===== src/rtl/bldc_pkg.sv =====
// Shared definitions for the six-step BLDC commutator.
// Holds the commutation state encodings, phase indices, last-on tags,
// and the drive table that maps a state to its PWM'd and low-on phases.
package bldc_pkg;

    // Commutation states. Codes 6 and 7 are never entered.
    localparam logic [2:0] ST_0 = 3'd0;
    localparam logic [2:0] ST_1 = 3'd1;
    localparam logic [2:0] ST_2 = 3'd2;
    localparam logic [2:0] ST_3 = 3'd3;
    localparam logic [2:0] ST_4 = 3'd4;
    localparam logic [2:0] ST_5 = 3'd5;

    // Phase indices. PH_NONE selects no phase.
    localparam logic [1:0] PH_R    = 2'd0;
    localparam logic [1:0] PH_S    = 2'd1;
    localparam logic [1:0] PH_T    = 2'd2;
    localparam logic [1:0] PH_NONE = 2'd3;

    // Which device of a phase was most recently switched on.
    localparam logic [1:0] LAST_NONE = 2'd0;
    localparam logic [1:0] LAST_HI   = 2'd1;
    localparam logic [1:0] LAST_LO   = 2'd2;

    typedef struct packed {
        logic [1:0] hi_phase;   // phase whose high side is PWM'd
        logic [1:0] lo_phase;   // phase whose low side is held on
    } drive_t;

    // Six-step drive table. The phase that is neither hi nor lo floats.
    function automatic drive_t drive_table(input logic [2:0] st);
        drive_t d;
        d.hi_phase = PH_NONE;
        d.lo_phase = PH_NONE;
        case (st)
            ST_0: begin d.hi_phase = PH_R; d.lo_phase = PH_S; end
            ST_1: begin d.hi_phase = PH_R; d.lo_phase = PH_T; end
            ST_2: begin d.hi_phase = PH_S; d.lo_phase = PH_T; end
            ST_3: begin d.hi_phase = PH_S; d.lo_phase = PH_R; end
            ST_4: begin d.hi_phase = PH_T; d.lo_phase = PH_R; end
            ST_5: begin d.hi_phase = PH_T; d.lo_phase = PH_S; end
            default: begin d.hi_phase = PH_NONE; d.lo_phase = PH_NONE; end
        endcase
        return d;
    endfunction

    // Modulo-6 step. Unreachable codes fall back into the legal ring.
    function automatic logic [2:0] next_state(input logic [2:0] st, input logic fwd);
        logic [2:0] n;
        if (fwd) begin
            n = (st >= ST_5) ? ST_0 : st + 3'd1;
        end else begin
            n = ((st == ST_0) || (st > ST_5)) ? ST_5 : st - 3'd1;
        end
        return n;
    endfunction

endpackage


===== src/rtl/bldc_deadtime_phase.sv =====
// Purpose: one half-bridge phase gate driver with shoot-through protection.
// Latency: 1 clock from request to gate; opposite-device turn-on held until
//          the phase has been fully off for DEAD_CYCLES clocks.
// Backpressure: none; requests are levels, evaluated every clock.
// Ports: clk_i/rst_i; h_req_i, l_req_i (device requests, active-high);
//        hin_o (high-side enable, active-high); lin_n_o (low-side, active-low).
module bldc_deadtime_phase
    import bldc_pkg::*;
#(
    parameter int DEAD_CYCLES = 16,
    parameter int DEAD_W      = 5
) (
    input  logic clk_i,
    input  logic rst_i,
    input  logic h_req_i,
    input  logic l_req_i,
    output logic hin_o,
    output logic lin_n_o
);

    localparam logic [DEAD_W-1:0] DEAD_MAX = DEAD_W'(DEAD_CYCLES);

    logic              hin_q,     hin_d;
    logic              lin_q,     lin_d;      // low side, active-high internally
    logic [DEAD_W-1:0] off_cnt_q, off_cnt_d;
    logic [1:0]        last_q,    last_d;
    logic              dead_done;
    logic              legal_h,   legal_l;

    always_comb begin
        // off_cnt saturates exactly at DEAD_MAX, so equality means the hold
        // has elapsed (and is always true when DEAD_CYCLES is 0).
        dead_done = (off_cnt_q == DEAD_MAX);

        // Conflicting requests turn both devices off.
        legal_h = h_req_i & ~l_req_i;
        legal_l = l_req_i & ~h_req_i;

        // Re-enabling the device that was last on skips the dead hold, so
        // high-side chopping loses no duty.
        hin_d = legal_h & ((last_q == LAST_HI) | dead_done);
        lin_d = legal_l & ((last_q == LAST_LO) | dead_done);

        if (hin_q | lin_q) begin
            off_cnt_d = '0;
        end else if (dead_done) begin
            off_cnt_d = off_cnt_q;
        end else begin
            off_cnt_d = off_cnt_q + DEAD_W'(1);
        end

        last_d = last_q;
        if (hin_d & ~hin_q) begin
            last_d = LAST_HI;
        end else if (lin_d & ~lin_q) begin
            last_d = LAST_LO;
        end
    end

    always_ff @(posedge clk_i or posedge rst_i) begin
        if (rst_i) begin
            hin_q     <= 1'b0;
            lin_q     <= 1'b0;
            off_cnt_q <= DEAD_MAX;
            last_q    <= LAST_NONE;
        end else begin
            hin_q     <= hin_d;
            lin_q     <= lin_d;
            off_cnt_q <= off_cnt_d;
            last_q    <= last_d;
        end
    end

    assign hin_o   = hin_q;
    assign lin_n_o = ~lin_q;

endmodule


===== src/rtl/bldc_commutator.sv =====
// Purpose: six-step BLDC commutation, PWM generation and gated bridge drive.
// Latency: step_i -> rotateState 1 clock; request -> gate 1 clock (+dead hold).
// Backpressure: none; step_i pulses are always accepted, duty_i sampled at wrap.
// Ports: clk_i/rst_i; enable_i, step_i, dir_i, duty_i (controls);
//        rotateState, duty, HIN_R/S/T, _LIN_R/S/T, pwm_wrap_o (probed outputs).
module bldc_commutator
    import bldc_pkg::*;
#(
    parameter int PWM_BITS    = 8,
    parameter int DEAD_CYCLES = 16,
    parameter int DEAD_W      = 5
) (
    input  logic                clk_i,
    input  logic                rst_i,
    input  logic                enable_i,
    input  logic                step_i,
    input  logic                dir_i,
    input  logic [PWM_BITS-1:0] duty_i,
    output logic [2:0]          rotateState,
    output logic                duty,
    output logic                HIN_R,
    output logic                HIN_S,
    output logic                HIN_T,
    output logic                _LIN_R,
    output logic                _LIN_S,
    output logic                _LIN_T,
    output logic                pwm_wrap_o
);

    // Counter runs 0 .. 2^PWM_BITS-2 so a full-scale duty word (all ones)
    // is never reached by cnt and yields a constant-high waveform.
    localparam logic [PWM_BITS-1:0] CNT_LAST = {{(PWM_BITS-1){1'b1}}, 1'b0};

    logic [PWM_BITS-1:0] cnt_q,      cnt_d;
    logic [PWM_BITS-1:0] duty_lat_q, duty_lat_d;
    logic                duty_q,     duty_d;
    logic [2:0]          state_q,    state_d;
    logic                wrap;
    drive_t              drive;
    logic [2:0]          h_req;
    logic [2:0]          l_req;
    logic [2:0]          hin;
    logic [2:0]          lin_n;

    assign wrap = (cnt_q == CNT_LAST);

    always_comb begin
        cnt_d      = wrap ? '0 : cnt_q + PWM_BITS'(1);
        // duty_i is only taken at the period boundary so a mid-period change
        // can never produce a runt pulse.
        duty_lat_d = wrap ? duty_i : duty_lat_q;
        duty_d     = (cnt_q < duty_lat_q);
        // Position tracking continues while the bridge is disabled.
        state_d    = step_i ? next_state(state_q, dir_i) : state_q;
    end

    always_ff @(posedge clk_i or posedge rst_i) begin
        if (rst_i) begin
            cnt_q      <= '0;
            duty_lat_q <= '0;
            duty_q     <= 1'b0;
            state_q    <= ST_0;
        end else begin
            cnt_q      <= cnt_d;
            duty_lat_q <= duty_lat_d;
            duty_q     <= duty_d;
            state_q    <= state_d;
        end
    end

    assign drive = drive_table(state_q);

    for (genvar p = 0; p < 3; p++) begin : g_phase
        assign h_req[p] = enable_i & (drive.hi_phase == 2'(p)) & duty_q;
        assign l_req[p] = enable_i & (drive.lo_phase == 2'(p));

        bldc_deadtime_phase #(
            .DEAD_CYCLES (DEAD_CYCLES),
            .DEAD_W      (DEAD_W)
        ) u_deadtime (
            .clk_i   (clk_i),
            .rst_i   (rst_i),
            .h_req_i (h_req[p]),
            .l_req_i (l_req[p]),
            .hin_o   (hin[p]),
            .lin_n_o (lin_n[p])
        );
    end

    assign rotateState = state_q;
    assign duty        = duty_q;
    assign pwm_wrap_o  = wrap;
    assign HIN_R       = hin[PH_R];
    assign HIN_S       = hin[PH_S];
    assign HIN_T       = hin[PH_T];
    assign _LIN_R      = lin_n[PH_R];
    assign _LIN_S      = lin_n[PH_S];
    assign _LIN_T      = lin_n[PH_T];

endmodule

===== config.mk =====
export PLATFORM = ihp-sg13g2
export DESIGN_NAME = bldc_commutator
export DESIGN_NICKNAME = d
export VERILOG_FILES = /design/src/rtl/bldc_pkg.sv /design/src/rtl/bldc_deadtime_phase.sv /design/src/rtl/bldc_commutator.sv
export SDC_FILE = /design/constraint.sdc
export NUM_CORES = 1
export LEC_CHECK = 0
export BUFFER_PORTS_ARGS = -buffer_cell sg13g2_buf_4
export CORE_UTILIZATION = 43
export CTS_CLUSTER_DIAMETER = 30
export DETAILED_ROUTE_END_ITERATION = 10
export GPL_ROUTABILITY_DRIVEN = 0
export SLEW_MARGIN = 0
export SYNTH_ARGS = -nofsm -noshare
export SYNTH_HDL_FRONTEND = slang
export SYNTH_HIERARCHICAL = 1
export SYNTH_SLANG_ARGS = --single-unit

===== constraint.sdc =====
create_clock -name clk_i -period 0.99 [get_ports clk_i]
set_input_delay 0.099 -clock clk_i [delete_from_list [all_inputs] [get_ports clk_i]]
set_output_delay 0.099 -clock clk_i [all_outputs]
set_load 0.03 [all_outputs]

## Word level (Yosys, flattened, before mapping)

Index checks and enable logic that the tools add are counted.

| storage, ports and cells | value |
|---|---|
| flip-flop bits (word level) | 47 |
| output and inout port bits | 11 |
| memories kept | 0 |
| bits of input ports | 13 |
| word-level logic and storage cells | 119 |
| memory bits (writable) | 0 |
| memory bits (read-only) | 0 |
| bits in latches | 0 |

| operators by class | value |
|---|---|
| muxes and demuxes | 17 |
| bitwise operators | 48 |
| div/mod/pow operators | 0 |
| reductions and logical operators | 7 |
| $lt $le $gt $ge | 3 |
| shift operators | 0 |
| $mul | 0 |
| $add $sub $neg | 6 |
| eq/ne operators | 22 |

Operators with widths:

| cell | number |
|---|---|
| $mux 5 | 6 |
| $and 1x1->1 | 27 |
| $pmux 4 s6 | 1 |
| $add 5x1->5 const B | 3 |
| $eq 5x5->1 const B | 3 |
| $mux 2 | 6 |
| $not 1->1 | 12 |
| $eq 2x1->1 const B | 5 |
| $eq 2x2->1 const B | 5 |
| $mux 3 | 3 |
| $or 1x1->1 | 9 |
| $add 8x1->8 const B | 1 |
| $eq 8x8->1 const B | 1 |
| $lt 8x8->1 | 1 |
| $mux 8 | 1 |
| $eq 3x2->1 const B | 2 |
| $eq 3x3->1 const B | 2 |
| $ne 2x2->1 const B | 3 |
| $reduce_bool 2->1 | 3 |
| $logic_not 2->1 | 2 |
| $add 3x1->3 const B | 1 |
| $eq 3x1->1 const B | 1 |
| $ge 3x3->1 const B | 1 |
| $gt 3x3->1 const B | 1 |
| other kinds (3) | 3 |

## Logic depth before layout (Yosys ltp)

Gate-level depths: netlist (run 1).

| depth | value |
|---|---|
| depth in word-level cells | 11 |
| mapped depth | 7 |
| depth with buffers taken out | 6 |

## By module

Netlist (run 1), hierarchy kept.

Modules (own cells, without submodules):

| module | sequential area each (um^2) | area each (um^2) | instances | cells each |
|---|---|---|---|---|
| bldc_deadtime_phase | 440.9 | 754.8 | 3 | 41 |
| bldc_commutator | 979.8 | 2053.7 | 1 | 126 |

## Worst setup path after synthesis (run 1)

OpenSTA, ideal clock, no wires.

| path | value |
|---|---|
| path type | register -> register |
| start point | register state_q[2], in the netlist rotateState[2] |
| end point | register g_phase[2].u_deadtime.last_q[0] |
| cell stages (with the launch flop) | 7 |
| required time | 0.863 ns |
| data arrival time | 0.925 ns |
| slack | -0.062 ns |
| library setup time | 0.127 ns |
| path through | dfrbpq_1 buf_1 nand2_1 nor2_1 nand2b_1 or2_1 a22oi_1 |

| on the way | value |
|---|---|
| word-level cells in the longest chain between the ends | 10 |
| elaborated cells between the ends (all ways) | 22 |

Ends and longest elaborated chain:

| what | RTL line | text |
|---|---|---|
| start: declaration | bldc_commutator.sv:37 | `logic [2:0] state_q, state_d;` |
| start signal: assignment | bldc_commutator.sv:67 | `state_q <= state_d;` |
| $eq 3x3->1 (tied with other cells) | bldc_pkg.sv:35 | `case (st)` |
| $pmux 4 s6 * | bldc_pkg.sv:35 |  |
| $eq 2x2->1 * | bldc_commutator.sv:74 | `assign h_req[p] = enable_i & (drive.hi_phase == 2'(p)) & duty_q;` |
| $and 1x1->1 * (2 in series) | bldc_commutator.sv:74 |  |
| named net h_req[2] | bldc_commutator.sv:40 | `logic [2:0] h_req;` |
| $not 1->1 | bldc_deadtime_phase.sv:37 | `legal_l = l_req_i & ~h_req_i;` |
| $and 1x1->1 | bldc_deadtime_phase.sv:37 |  |
| $and 1x1->1 | bldc_deadtime_phase.sv:42 | `lin_d = legal_l & ((last_q == LAST_LO) \| dead_done);` |
| $and 1x1->1 | bldc_deadtime_phase.sv:55 | `end else if (lin_d & ~lin_q) begin` |
| $reduce_bool 2->1 (no source line) | n/a |  |
| end signal: assignment | bldc_deadtime_phase.sv:70 | `last_q <= last_d;` |
| end: declaration | bldc_deadtime_phase.sv:26 | `logic [1:0] last_q, last_d;` |

The timed path passes the listed nets; every way through them passes the cells marked *.
A chain may end at the register's enable or synchronous reset.

## Worst setup path after layout (run 1)

| path | value |
|---|---|
| start point | register cnt_q[3] |
| end point | register duty_lat_q[0] |

| on the way | value |
|---|---|
| word-level cells in the longest chain between the ends | 1 |

Ends and longest elaborated chain:

| what | RTL line | text |
|---|---|---|
| start: declaration | bldc_commutator.sv:34 | `logic [PWM_BITS-1:0] cnt_q, cnt_d;` |
| start signal: assignment | bldc_commutator.sv:64 | `cnt_q <= cnt_d;` |
| $eq 8x8->1 | bldc_commutator.sv:45 | `assign wrap = (cnt_q == CNT_LAST);` |
| end signal: assignment | bldc_commutator.sv:65 | `duty_lat_q <= duty_lat_d;` |
| end: declaration | bldc_commutator.sv:35 | `logic [PWM_BITS-1:0] duty_lat_q, duty_lat_d;` |

Every way passes these cells.

==> impl_metrics.py, run 1 <==
metrics = {
    "logic_synthesis": {
        "synth_cell_types": 33,
        "ys_seq_area_share_pct": 53.3,
        "synth_area_leaders": "dfrbpq_1 53%, o21ai_1 4.4%, nor2_1 3.9%, xnor2_1 3.7%, nor3_1 3.2%",
        "syn-num-nets": 262,
        "syn_avg_cell_area_sq_um": 17.3,
        "yosys_register_bits": 47,
        "synth_compound_area_share_pct": 11.1,
        "synth_comb_area_leader": "simple AND/OR/NAND/NOR gates",
        "mappedNetlistArea_sq_um": 4320,
        "synthSimpleGateAreaFrac_pct": 21.1,
        "ys_warn_count": 6,
        "synth_top_cell_by_area": "dfrbpq_1",
        "synth_top_area_share_pct": 53.3,
        "synthMuxAreaShare_pct": 3.19,
        "syn_inst": 249,
        "synth-xor-area-share_pct": 6.05,
    },
    "floorplanning": {
        "start_util_pct": 44.0,
        "core_sq_um": 9810,
        "die_x_um": 135,
        "taps": 0,
        "io-pin-count": 24,
        "die_h_um": 135,
        "die-area_sq_um": 18300,
        "row_count": 26,
    },
    "critical_path": {
        "crit_fanout": 7,
        "worst-setup-path-type": "reg -> reg",
        "worst_ep_required_time_ns": 1.10,
        "end_kind": "flip-flop",
        "cp_data_arrival_time_ns": 1.16,
        "critPathLaunchType": "flip-flop",
        "r2r.worst_path.cells": 6,
    },
    "routing": {
        "drtIter0Drc": 101,
        "drc": 0,
        "drt-wirelength-per-cell_um": 21.2,
        "dr.pass1.iters": 4,
        "vias": 1815,
        "viasPerCell": 5.87,
        "ant_nets": 0,
        "routed_wl_mm": 6.54,
    },
    "finish": {
        "antenna_cells": 0,
        "drive_gt1_share_pct": 20.7,
        "final_cell_mix": "43 x dfrbpq_1, 32 x buf_4, 24 x inv_1, 24 x buf_1",
        "area_growth_pct": 16.8,
        "nFillCells": 569,
        "final_common_cell": "dfrbpq_1",
        "fin_nets": 323,
        "instances_no_fill": 309,
    },
    "run": {
        "drv_cap": 0,
    },
    "timing": {
        "relSlewSlack_pct": 91.4,
        "max_freq_ghz": 0.952,
        "whs_ns": 0.0242,
        "worst_slack_ns": -0.0599,
        "slew_viol_final": 0,
        "setup_viol_count_final": 7,
        "drv_fanout": 0,
        "grt_setup_unrepaired": "yes",
        "hold_viol_final": 0,
        "worst_pin_slew_ns": 0.216,
        "layout_worst_path_cycle_share_pct": 106,
        "min_period_ns": 1.05,
        "fin_skew_ns": 0.00713,
    },
    "global_route": {
        "antenna_found_initial": 0,
        "grt-ovfl-total": 0,
        "grt_pass1_wl_mm": 11.0,
        "grt_util_all_layers_pct": 5.37,
        "grt_max_degree": 9,
        "grt_pass1_vias": 1939,
    },
    "status": {
        "violations": "setup timing",
        "outcome": "finished, violations left",
    },
    "clock_tree": {
        "cts_tree": "done",
        "cts_buffers": 9,
        "cts_max_level": 3,
        "cts_root_buf": "buf_4",
        "clock_latency_ns": 0.23,
        "clkSlewWorstSetupHoldPaths_ns": 0.05,
        "cts_sinks": 47,
        "cts_buffer_depth": 2,
    },
    "power_and_ir_drop": {
        "irDropWorstVdd_mv": 9.21,
        "power.leakage_nw": 323,
        "pwr_density_cell_nw_per_um2": 1050,
    },
    "placement": {
        "portBuffers": 23,
        "dp_hpwl_mm": 4.82,
        "dp_cells": 295,
        "place_ws_ns": 0.0174,
    },
    "worst_hold_path": {
        "hold_path.class": "in -> reg",
        "hold_path_depth": 3,
    },
}
==> registers in the layout (all words and copies together), names as in the netlist <==
register	flops
duty_lat_q	8
g_phase.u_deadtime/last_q	6
g_phase.u_deadtime/hin_o	3
rotateState	3
duty	1
g_phase.u_deadtime/off_cnt_q	15
g_phase.u_deadtime/lin_q	3
cnt_q	8
==> per-stage QoR <==
stage | utilization (%) | total power [W] | instance area (sq um) | TNS [ns]
floorplan | - | 0.00421 | 4340 | 0
global placement | 48.8 | 0.00451 | 4790 | 0
detailed placement | 48.8 | 0.00452 | 4790 | 0
CTS | 50.8 | 0.00528 | 4980 | -0.323
global route | 51.4 | 0.00554 | 5040 | -1.01
finish | 51.4 | 0.00527 | 5040 | -0.215
==> layout make-up <==
class,count,area [sq um],share of cell area [%]
clock buffers,9,131,2.59
multi-input cells,173,1820,36.0
clock inverters,1,5.44,0.108
flip-flops and latches,47,2310,45.8
inverters,25,143,2.84
repair buffers,54,637,12.6
==> what timing repair did <==
item                                    4_1_cts  5_1_grt
setup buffers                                 3        1
hold endpoints to repair                      0        1
endpoints found under the setup margin        1       19
pin swaps                                     2        3
hold buffers                                  0        1
resized for setup                             6        9
==> cells by family (layout without fill, tap and decap cells) <==
| logic type | count (synthesis) | after routing |
|---|---|---|
| AO/OA/AOI/OAI | 48 | 48 |
| XOR/XNOR | 18 | 18 |
| buffers and inverters | 29 | 89 |
| flip-flops | 47 | 47 |
| multiplexers | 7 | 7 |
| AND/OR/NAND/NOR | 100 | 100 |
==> routing by layer <==
metal   routed length (um)  vias to the layer above  part of all wire (%)  track usage (%)
Metal1                   -                     1005                     -                -
Metal4                  68                        0                   1.0                0
Metal5                   0                        -                     0                0
Metal2                3560                      786                    54             13.6
Metal3                2910                       24                    44             8.45
==> worst max-delay path, cell delays in order (launching register included) <==
cell and delay (ns):
dfrbpq_2 0.20, nand2_2 0.05, nor4_2 0.13, nor2b_2 0.16, buf_8 0.09, buf_4 0.11, mux2_2 0.18
==> cell usage after synthesis (all sizes together) <==
library cell   n
nor2b          4
and2           4
or2            3
inv           25
mux2           7
nand2         21
nor2          24
nand3          5
and3           3
nor3          18
nand2b         8
xor2           7
xnor2         11
a21o           5
nor4           4
a221oi         2
buf            4
o21ai         21
nand4          3
a21oi         12
dfrbpq        47
or3            3
a22oi          8
==> worst paths after layout <==
check                              startpoint                         to  slack [ns]
max in group asynchronous               rst_i         cnt_q[0]$_DFF_PP0_        0.50
max                        cnt_q[3]$_DFF_PP0_  duty_lat_q[0]$_DFFE_PP0P_       -0.06
min reg2reg                cnt_q[4]$_DFF_PP0_         cnt_q[5]$_DFF_PP0_        0.32
min                                 duty_i[2]  duty_lat_q[2]$_DFFE_PP0P_        0.02
max reg2reg                cnt_q[3]$_DFF_PP0_  duty_lat_q[0]$_DFFE_PP0P_       -0.06
min in group asynchronous               rst_i         cnt_q[3]$_DFF_PP0_        0.21
==> power breakdown <==
part           total (W)  internal [W]  switching [W]
clock           0.000743      0.000337       0.000405
sequential       0.00340       0.00311       0.000291
combinational    0.00113      0.000566       0.000566
total            0.00527       0.00401        0.00126
Power figures use the tool's default switching activity.
==> run 2, diff against run 1 <==
==> constraint.sdc (replaced) <==
create_clock -name clk_i -period 1.15 [get_ports clk_i]
set_input_delay 0.115 -clock clk_i [delete_from_list [all_inputs] [get_ports clk_i]]
set_output_delay 0.115 -clock clk_i [all_outputs]
set_load 0.03 [all_outputs]
==> run 2 against run 1 <==
  * The flow now finishes without violations
  * Utilization shrank 1.4 points
  * Critical path type is now reg -> out
  * Clock skew shrank 0.0023 ns
  * Global-route usage shrank 0.051 points
==> impl_metrics.py, run 2 (same netlist as run 1, synthesis figures left out) <==
metrics = {
    "global_route": {
        "grt_pass1_wl_mm": 10.9,
        "grt_max_degree": 9,
        "grt_util_all_layers_pct": 5.32,
        "antenna_found_initial": 0,
        "grt_pass1_vias": 1909,
        "grt-ovfl-total": 0,
    },
    "placement": {
        "portBuffers": 23,
        "dp_hpwl_mm": 4.86,
        "dp_cells": 280,
        "place_ws_ns": 0.0891,
    },
    "floorplanning": {
        "taps": 0,
        "row_count": 26,
        "io-pin-count": 24,
        "start_util_pct": 44.0,
        "die-area_sq_um": 18300,
        "die_x_um": 135,
        "die_h_um": 135,
        "core_sq_um": 9810,
    },
    "clock_tree": {
        "cts_max_level": 3,
        "clock_latency_ns": 0.23,
        "cts_tree": "done",
        "cts_buffer_depth": 2,
        "cts_sinks": 47,
        "cts_root_buf": "buf_4",
        "cts_buffers": 9,
        "clkSlewWorstSetupHoldPaths_ns": 0.05,
    },
    "critical_path": {
        "critPathMaxStageDelay_ns": 0.21,
        "path_cells": "inv_4 > nor4_2 > nor2b_2 > buf_8 > buf_16",
        "crit_buf_inv": 3,
        "path_depth": 5,
        "critPathLaunchType": "flip-flop",
        "cp_data_arrival_time_ns": 0.96,
        "crit_fanout": 5,
        "slowest_stage": "dfrbpq_2",
        "r2r.worst_path.cells": 5,
        "worst-setup-path-type": "reg -> out",
        "path_delay_family": "simple AND/OR/NAND/NOR gates",
        "end_kind": "output port",
        "worst_ep_required_time_ns": 1.03,
    },
    "finish": {
        "final_common_cell": "dfrbpq_1",
        "instances_no_fill": 297,
        "antenna_cells": 0,
        "regMostFlops": "g_phase.u_deadtime/off_cnt_q",
        "area_growth_pct": 13.5,
        "reg.largest.list": "g_phase.u_deadtime/off_cnt_q (15), cnt_q (8), duty_lat_q (8)",
        "drive_gt1_share_pct": 18.9,
        "nFillCells": 572,
        "largest_reg_flops": 15,
        "final_cell_mix": "43 x dfrbpq_1, 31 x buf_4, 24 x inv_1",
        "fin_nets": 311,
    },
    "timing": {
        "hold_viol_final": 0,
        "drv_fanout": 0,
        "worst_slack_ns": 0.0791,
        "relSlewSlack_pct": 91.0,
        "layout_worst_path_cycle_share_pct": 93.1,
        "max_freq_ghz": 0.934,
        "setup_viol_count_final": 0,
        "slew_viol_final": 0,
        "fin_skew_ns": 0.00485,
        "grt_setup_unrepaired": "yes",
        "min_period_ns": 1.07,
        "worst_pin_slew_ns": 0.226,
    },
    "power_and_ir_drop": {
        "pwr_density_cell_nw_per_um2": 911,
        "irDropWorstVdd_mv": 15.4,
        "finalPower_w": 0.00446,
        "power.leakage_nw": 332,
    },
    "routing": {
        "viasPerCell": 6.10,
        "metal4WireLength_um": 103,
        "drt-metal2-wl_mm": 3.42,
        "drt-wirelength-per-cell_um": 21.9,
        "drtIter0Drc": 94,
        "vias": 1813,
        "routed_wl_mm": 6.51,
        "ant_nets": 0,
        "dr.pass1.iters": 4,
        "wl_metal3_mm": 2.99,
        "drc": 0,
    },
    "status": {
        "outcome": "finished clean",
    },
    "worst_hold_path": {
        "hold_path.class": "in -> reg",
        "hold_path_depth": 3,
    },
    "run": {
        "drv_cap": 0,
    },
}
-- run 2: layout make-up --
| type | instances | area (sq um) | area share (%) |
|---|---|---|---|
| sequential | 47 | 2310 | 47.1 |
| multi-input combinational | 173 | 1790 | 36.6 |
| timing repair buffer | 42 | 521 | 10.6 |
| inverter | 25 | 143 | 2.92 |
| clock buffer | 9 | 131 | 2.66 |
| clock inverter | 1 | 5.44 | 0.111 |
-- run 2: routing by layer --
metal	share of wire, %	up-vias	global-route usage (%)
Metal1	-	979	-
Metal2	53	812	13.1
Metal3	46	22	8.69
Metal4	1.6	0	0
Metal5	0	-	0
-- run 2: power by group --
group	internal (W)	switching, W	total (W)
logic	0.000452	0.000448	0.000900
registers	0.00268	0.000264	0.00294
clock network	0.000290	0.000334	0.000624
-- run 2: path summary, 6_finish.rpt --
check,from,endpoint,slack (ns)
worst max-delay path,cnt_q[1]$_DFF_PP0_,pwm_wrap_o,0.08
worst min-delay path,duty_i[2],duty_lat_q[2]$_DFFE_PP0P_,0.04
worst max register to register,cnt_q[1]$_DFF_PP0_,duty_lat_q[7]$_DFFE_PP0P_,0.13
worst min register to register,cnt_q[0]$_DFF_PP0_,cnt_q[0]$_DFF_PP0_,0.31
max in group asynchronous,rst_i,duty_lat_q[7]$_DFFE_PP0P_,0.65
min in group asynchronous,rst_i,g_phase[2].u_deadtime/last_q[1]$_DFFE_PP0P_,0.19
-- run 2: timing repair --
action / in CTS / in global routing
gates resized for setup: 3 / 5
pin swaps: 0 / 1
hold buffers: 0 / 0
setup buffers: 0 / 8
endpoints found under the setup margin: 1 / 1
endpoints found under the hold margin: 0 / 0
-- run 2: worst min-delay path, cell delays in order --
cell	delay [ns]
buf_4	0.06
nand2_2	0.03
o21ai_1	0.03
-- run 2: per-stage QoR --
stage	utilization (%)	hold slack, ns	setup TNS (ns)	cell area (sq um)
detailed placement	47.5	0.273	0	4660
finish	50.0	0.0353	0	4900
floorplan	-	0.189	0	4320
global placement	47.5	0.274	0	4660
global route	50.0	0.00732	-0.00547	4900
CTS	49.1	0.0220	0	4810
==> run 3, diff against run 2 <==
==> constraint.sdc (replaced) <==
create_clock -name clk_i -period 1.04 [get_ports clk_i]
set_input_delay 0.104 -clock clk_i [delete_from_list [all_inputs] [get_ports clk_i]]
set_output_delay 0.104 -clock clk_i [all_outputs]
set_load 0.03 [all_outputs]
==> run 3 against run 2 <==
  * The flow now finishes with violations (setup timing)
  * Non-clock buffer count rose by 6
  * Final area rose by 2.0%
  * Utilization rose by 0.98 points
  * Sequential cell count did not move
  * Critical path depth rose by 1
  * Register-to-register slack got worse by 0.15 ns
  * Largest cell class unchanged
==> impl_metrics.py, run 3 (same netlist as run 1, synthesis figures left out) <==
metrics = {
    "routing": {
        "metal4WireLength_um": 111,
        "routed_wl_mm": 6.75,
        "viasPerCell": 6.12,
        "ant_nets": 0,
        "drc": 0,
        "wl_metal3_mm": 3.12,
        "dr.pass1.iters": 4,
        "vias": 1853,
        "top_layer_used": "Metal4",
        "drt-metal2-wl_mm": 3.52,
        "drt-wirelength-per-cell_um": 22.3,
        "drtIter0Drc": 123,
    },
    "power_and_ir_drop": {
        "p_seq_share_pct": 65.3,
        "power.leakage_nw": 328,
        "clkPwrFrac_pct": 14.1,
        "pwr_density_cell_nw_per_um2": 996,
        "switchingPower_w": 0.00118,
        "irDropWorstVdd_mv": 7.73,
        "combinationalPowerShare_pct": 20.7,
        "internal_power_w": 0.00380,
        "finalPower_w": 0.00498,
        "swShare_pct": 23.7,
    },
    "timing": {
        "max_freq_ghz": 0.946,
        "fin_skew_ns": 0.00416,
        "final.setup.tns_ns": -0.0394,
        "worst_pin_slew_ns": 0.239,
        "slew_viol_final": 0,
        "drv_fanout": 0,
        "min_period_ns": 1.06,
        "setup_viol_count_final": 3,
        "layout_worst_path_cycle_share_pct": 102,
        "worst_slack_ns": -0.0171,
        "grt_setup_unrepaired": "yes",
        "hold_viol_final": 0,
        "relSlewSlack_pct": 90.5,
    },
    "critical_path": {
        "worst-setup-path-type": "reg -> reg",
        "critPathLaunchType": "flip-flop",
        "cp_data_arrival_time_ns": 1.17,
        "path_cells": "inv_4 > nor4_2 > nor2b_2 > buf_8 > buf_4 > mux2_2",
        "slowest_stage": "dfrbpq_2",
        "end_kind": "flip-flop",
        "crit_fanout": 7,
        "critPathMaxStageDelay_ns": 0.20,
        "worst_ep_required_time_ns": 1.16,
    },
    "clock_tree": {
        "clkSlewWorstSetupHoldPaths_ns": 0.05,
        "cts_buffer_depth": 2,
        "cts_buffers": 9,
        "cts_max_level": 3,
        "cts_tree": "done",
        "clock_latency_ns": 0.23,
        "cts_root_buf": "buf_4",
        "cts_sinks": 47,
    },
    "placement": {
        "portBuffers": 23,
        "dp_hpwl_mm": 4.95,
        "place_ws_ns": 0.0473,
        "place_area_sq_um": 4730,
    },
    "floorplanning": {
        "start_util_pct": 44.0,
        "die-area_sq_um": 18300,
        "row_count": 26,
        "io-pin-count": 24,
        "taps": 0,
        "die_h_um": 135,
        "die_x_um": 135,
        "core_sq_um": 9810,
    },
    "finish": {
        "reg.largest.list": "g_phase.u_deadtime/off_cnt_q (15), cnt_q (8), duty_lat_q (8)",
        "final_cell_mix": "42 x dfrbpq_1, 32 x buf_4, 24 x inv_1",
        "final_common_cell": "dfrbpq_1",
        "largest_reg_flops": 15,
        "antenna_cells": 0,
        "area_growth_pct": 15.8,
        "regMostFlops": "g_phase.u_deadtime/off_cnt_q",
        "nFillCells": 558,
        "fin_nets": 317,
        "fin_area_sq_um": 5000,
        "post-route-util_pct": 50.9,
        "drive_gt1_share_pct": 20.8,
    },
    "global_route": {
        "grt_pass1_vias": 1938,
        "grt_util_all_layers_pct": 5.53,
        "grt_pass1_wl_mm": 11.2,
        "grt-ovfl-total": 0,
        "grt_max_degree": 9,
        "antenna_found_initial": 0,
    },
    "status": {
        "violations": "setup timing",
        "outcome": "finished, violations left",
    },
    "worst_hold_path": {
        "hold_path.class": "in -> reg",
    },
    "run": {
        "drv_cap": 0,
    },
}
run 3: cell count changes in the layout (fill, tap and decap cells not counted), sizes merged:
cell / delta
buf: +6
run 3: final cells by class:
type / instances / area, sq um / area share, %
Clock buffer: 9 / 131 / 2.61
Clock inverter: 1 / 5.44 / 0.109
Inverter: 25 / 147 / 2.94
Multi-Input combinational cell: 173 / 1800 / 35.9
Sequential cell: 47 / 2310 / 46.2
Timing Repair Buffer: 48 / 608 / 12.2
run 3: through the flow:
stage / instances / hold WS, ns
final: 303 / 0.0201
after global routing: 303 / 0.00469
after detailed placement: 287 / 0.263
after global placement: 287 / 0.261
after CTS: 304 / 0.00896
after floorplan: 249 / 0.178
run 3: power by group through the flow:
stage               sequential [W]  clock (W)  combinational, W
global route               0.00328   0.000791           0.00115
finish                     0.00325   0.000700           0.00103
CTS                        0.00325   0.000725           0.00103
detailed placement         0.00327          0           0.00102
floorplan                  0.00325          0          0.000729
global placement           0.00327          0           0.00100
run 3: critical path, delay by kind of cell (launching register included):
| family | cells | cell delay (ns) |
|---|---|---|
| muxes | 1 | 0.18 |
| DFF | 1 | 0.20 |
| buffers and inverters | 3 | 0.25 |
| and+or+nand+nor | 2 | 0.32 |
run 3: path summary, 6_finish.rpt:
path | depth (start not counted) | to | slack, ns | from
setup / recovery | 6 | duty_lat_q[0]$_DFFE_PP0P_ | -0.02 | cnt_q[1]$_DFF_PP0_
hold / removal | 3 | duty_lat_q[3]$_DFFE_PP0P_ | 0.02 | duty_i[3]
setup reg to reg | 6 | duty_lat_q[0]$_DFFE_PP0P_ | -0.02 | cnt_q[1]$_DFF_PP0_
hold reg to reg | 1 | cnt_q[0]$_DFF_PP0_ | 0.29 | cnt_q[0]$_DFF_PP0_
max in group asynchronous | 3 | duty_lat_q[0]$_DFFE_PP0P_ | 0.61 | rst_i
min in group asynchronous | 2 | g_phase[2].u_deadtime/off_cnt_q[0]$_DFFE_PP0P_ | 0.18 | rst_i
run 3: routing by layer:
| layer | vias up | track usage (%) |
|---|---|---|
| Metal4 | 0 | 0 |
| Metal3 | 13 | 8.81 |
| Metal5 | - | 0 |
| Metal2 | 847 | 13.9 |
| Metal1 | 993 | - |
run 3: repair_timing:
| action | 4_1_cts | 5_1_grt |
|---|---|---|
| gates cloned | 0 | 0 |
| hold buffers | 0 | 0 |
| setup buffers | 7 | 1 |
| pin swaps | 2 | 1 |
| endpoints found under the setup margin | 1 | 17 |
| resized for setup | 10 | 4 |
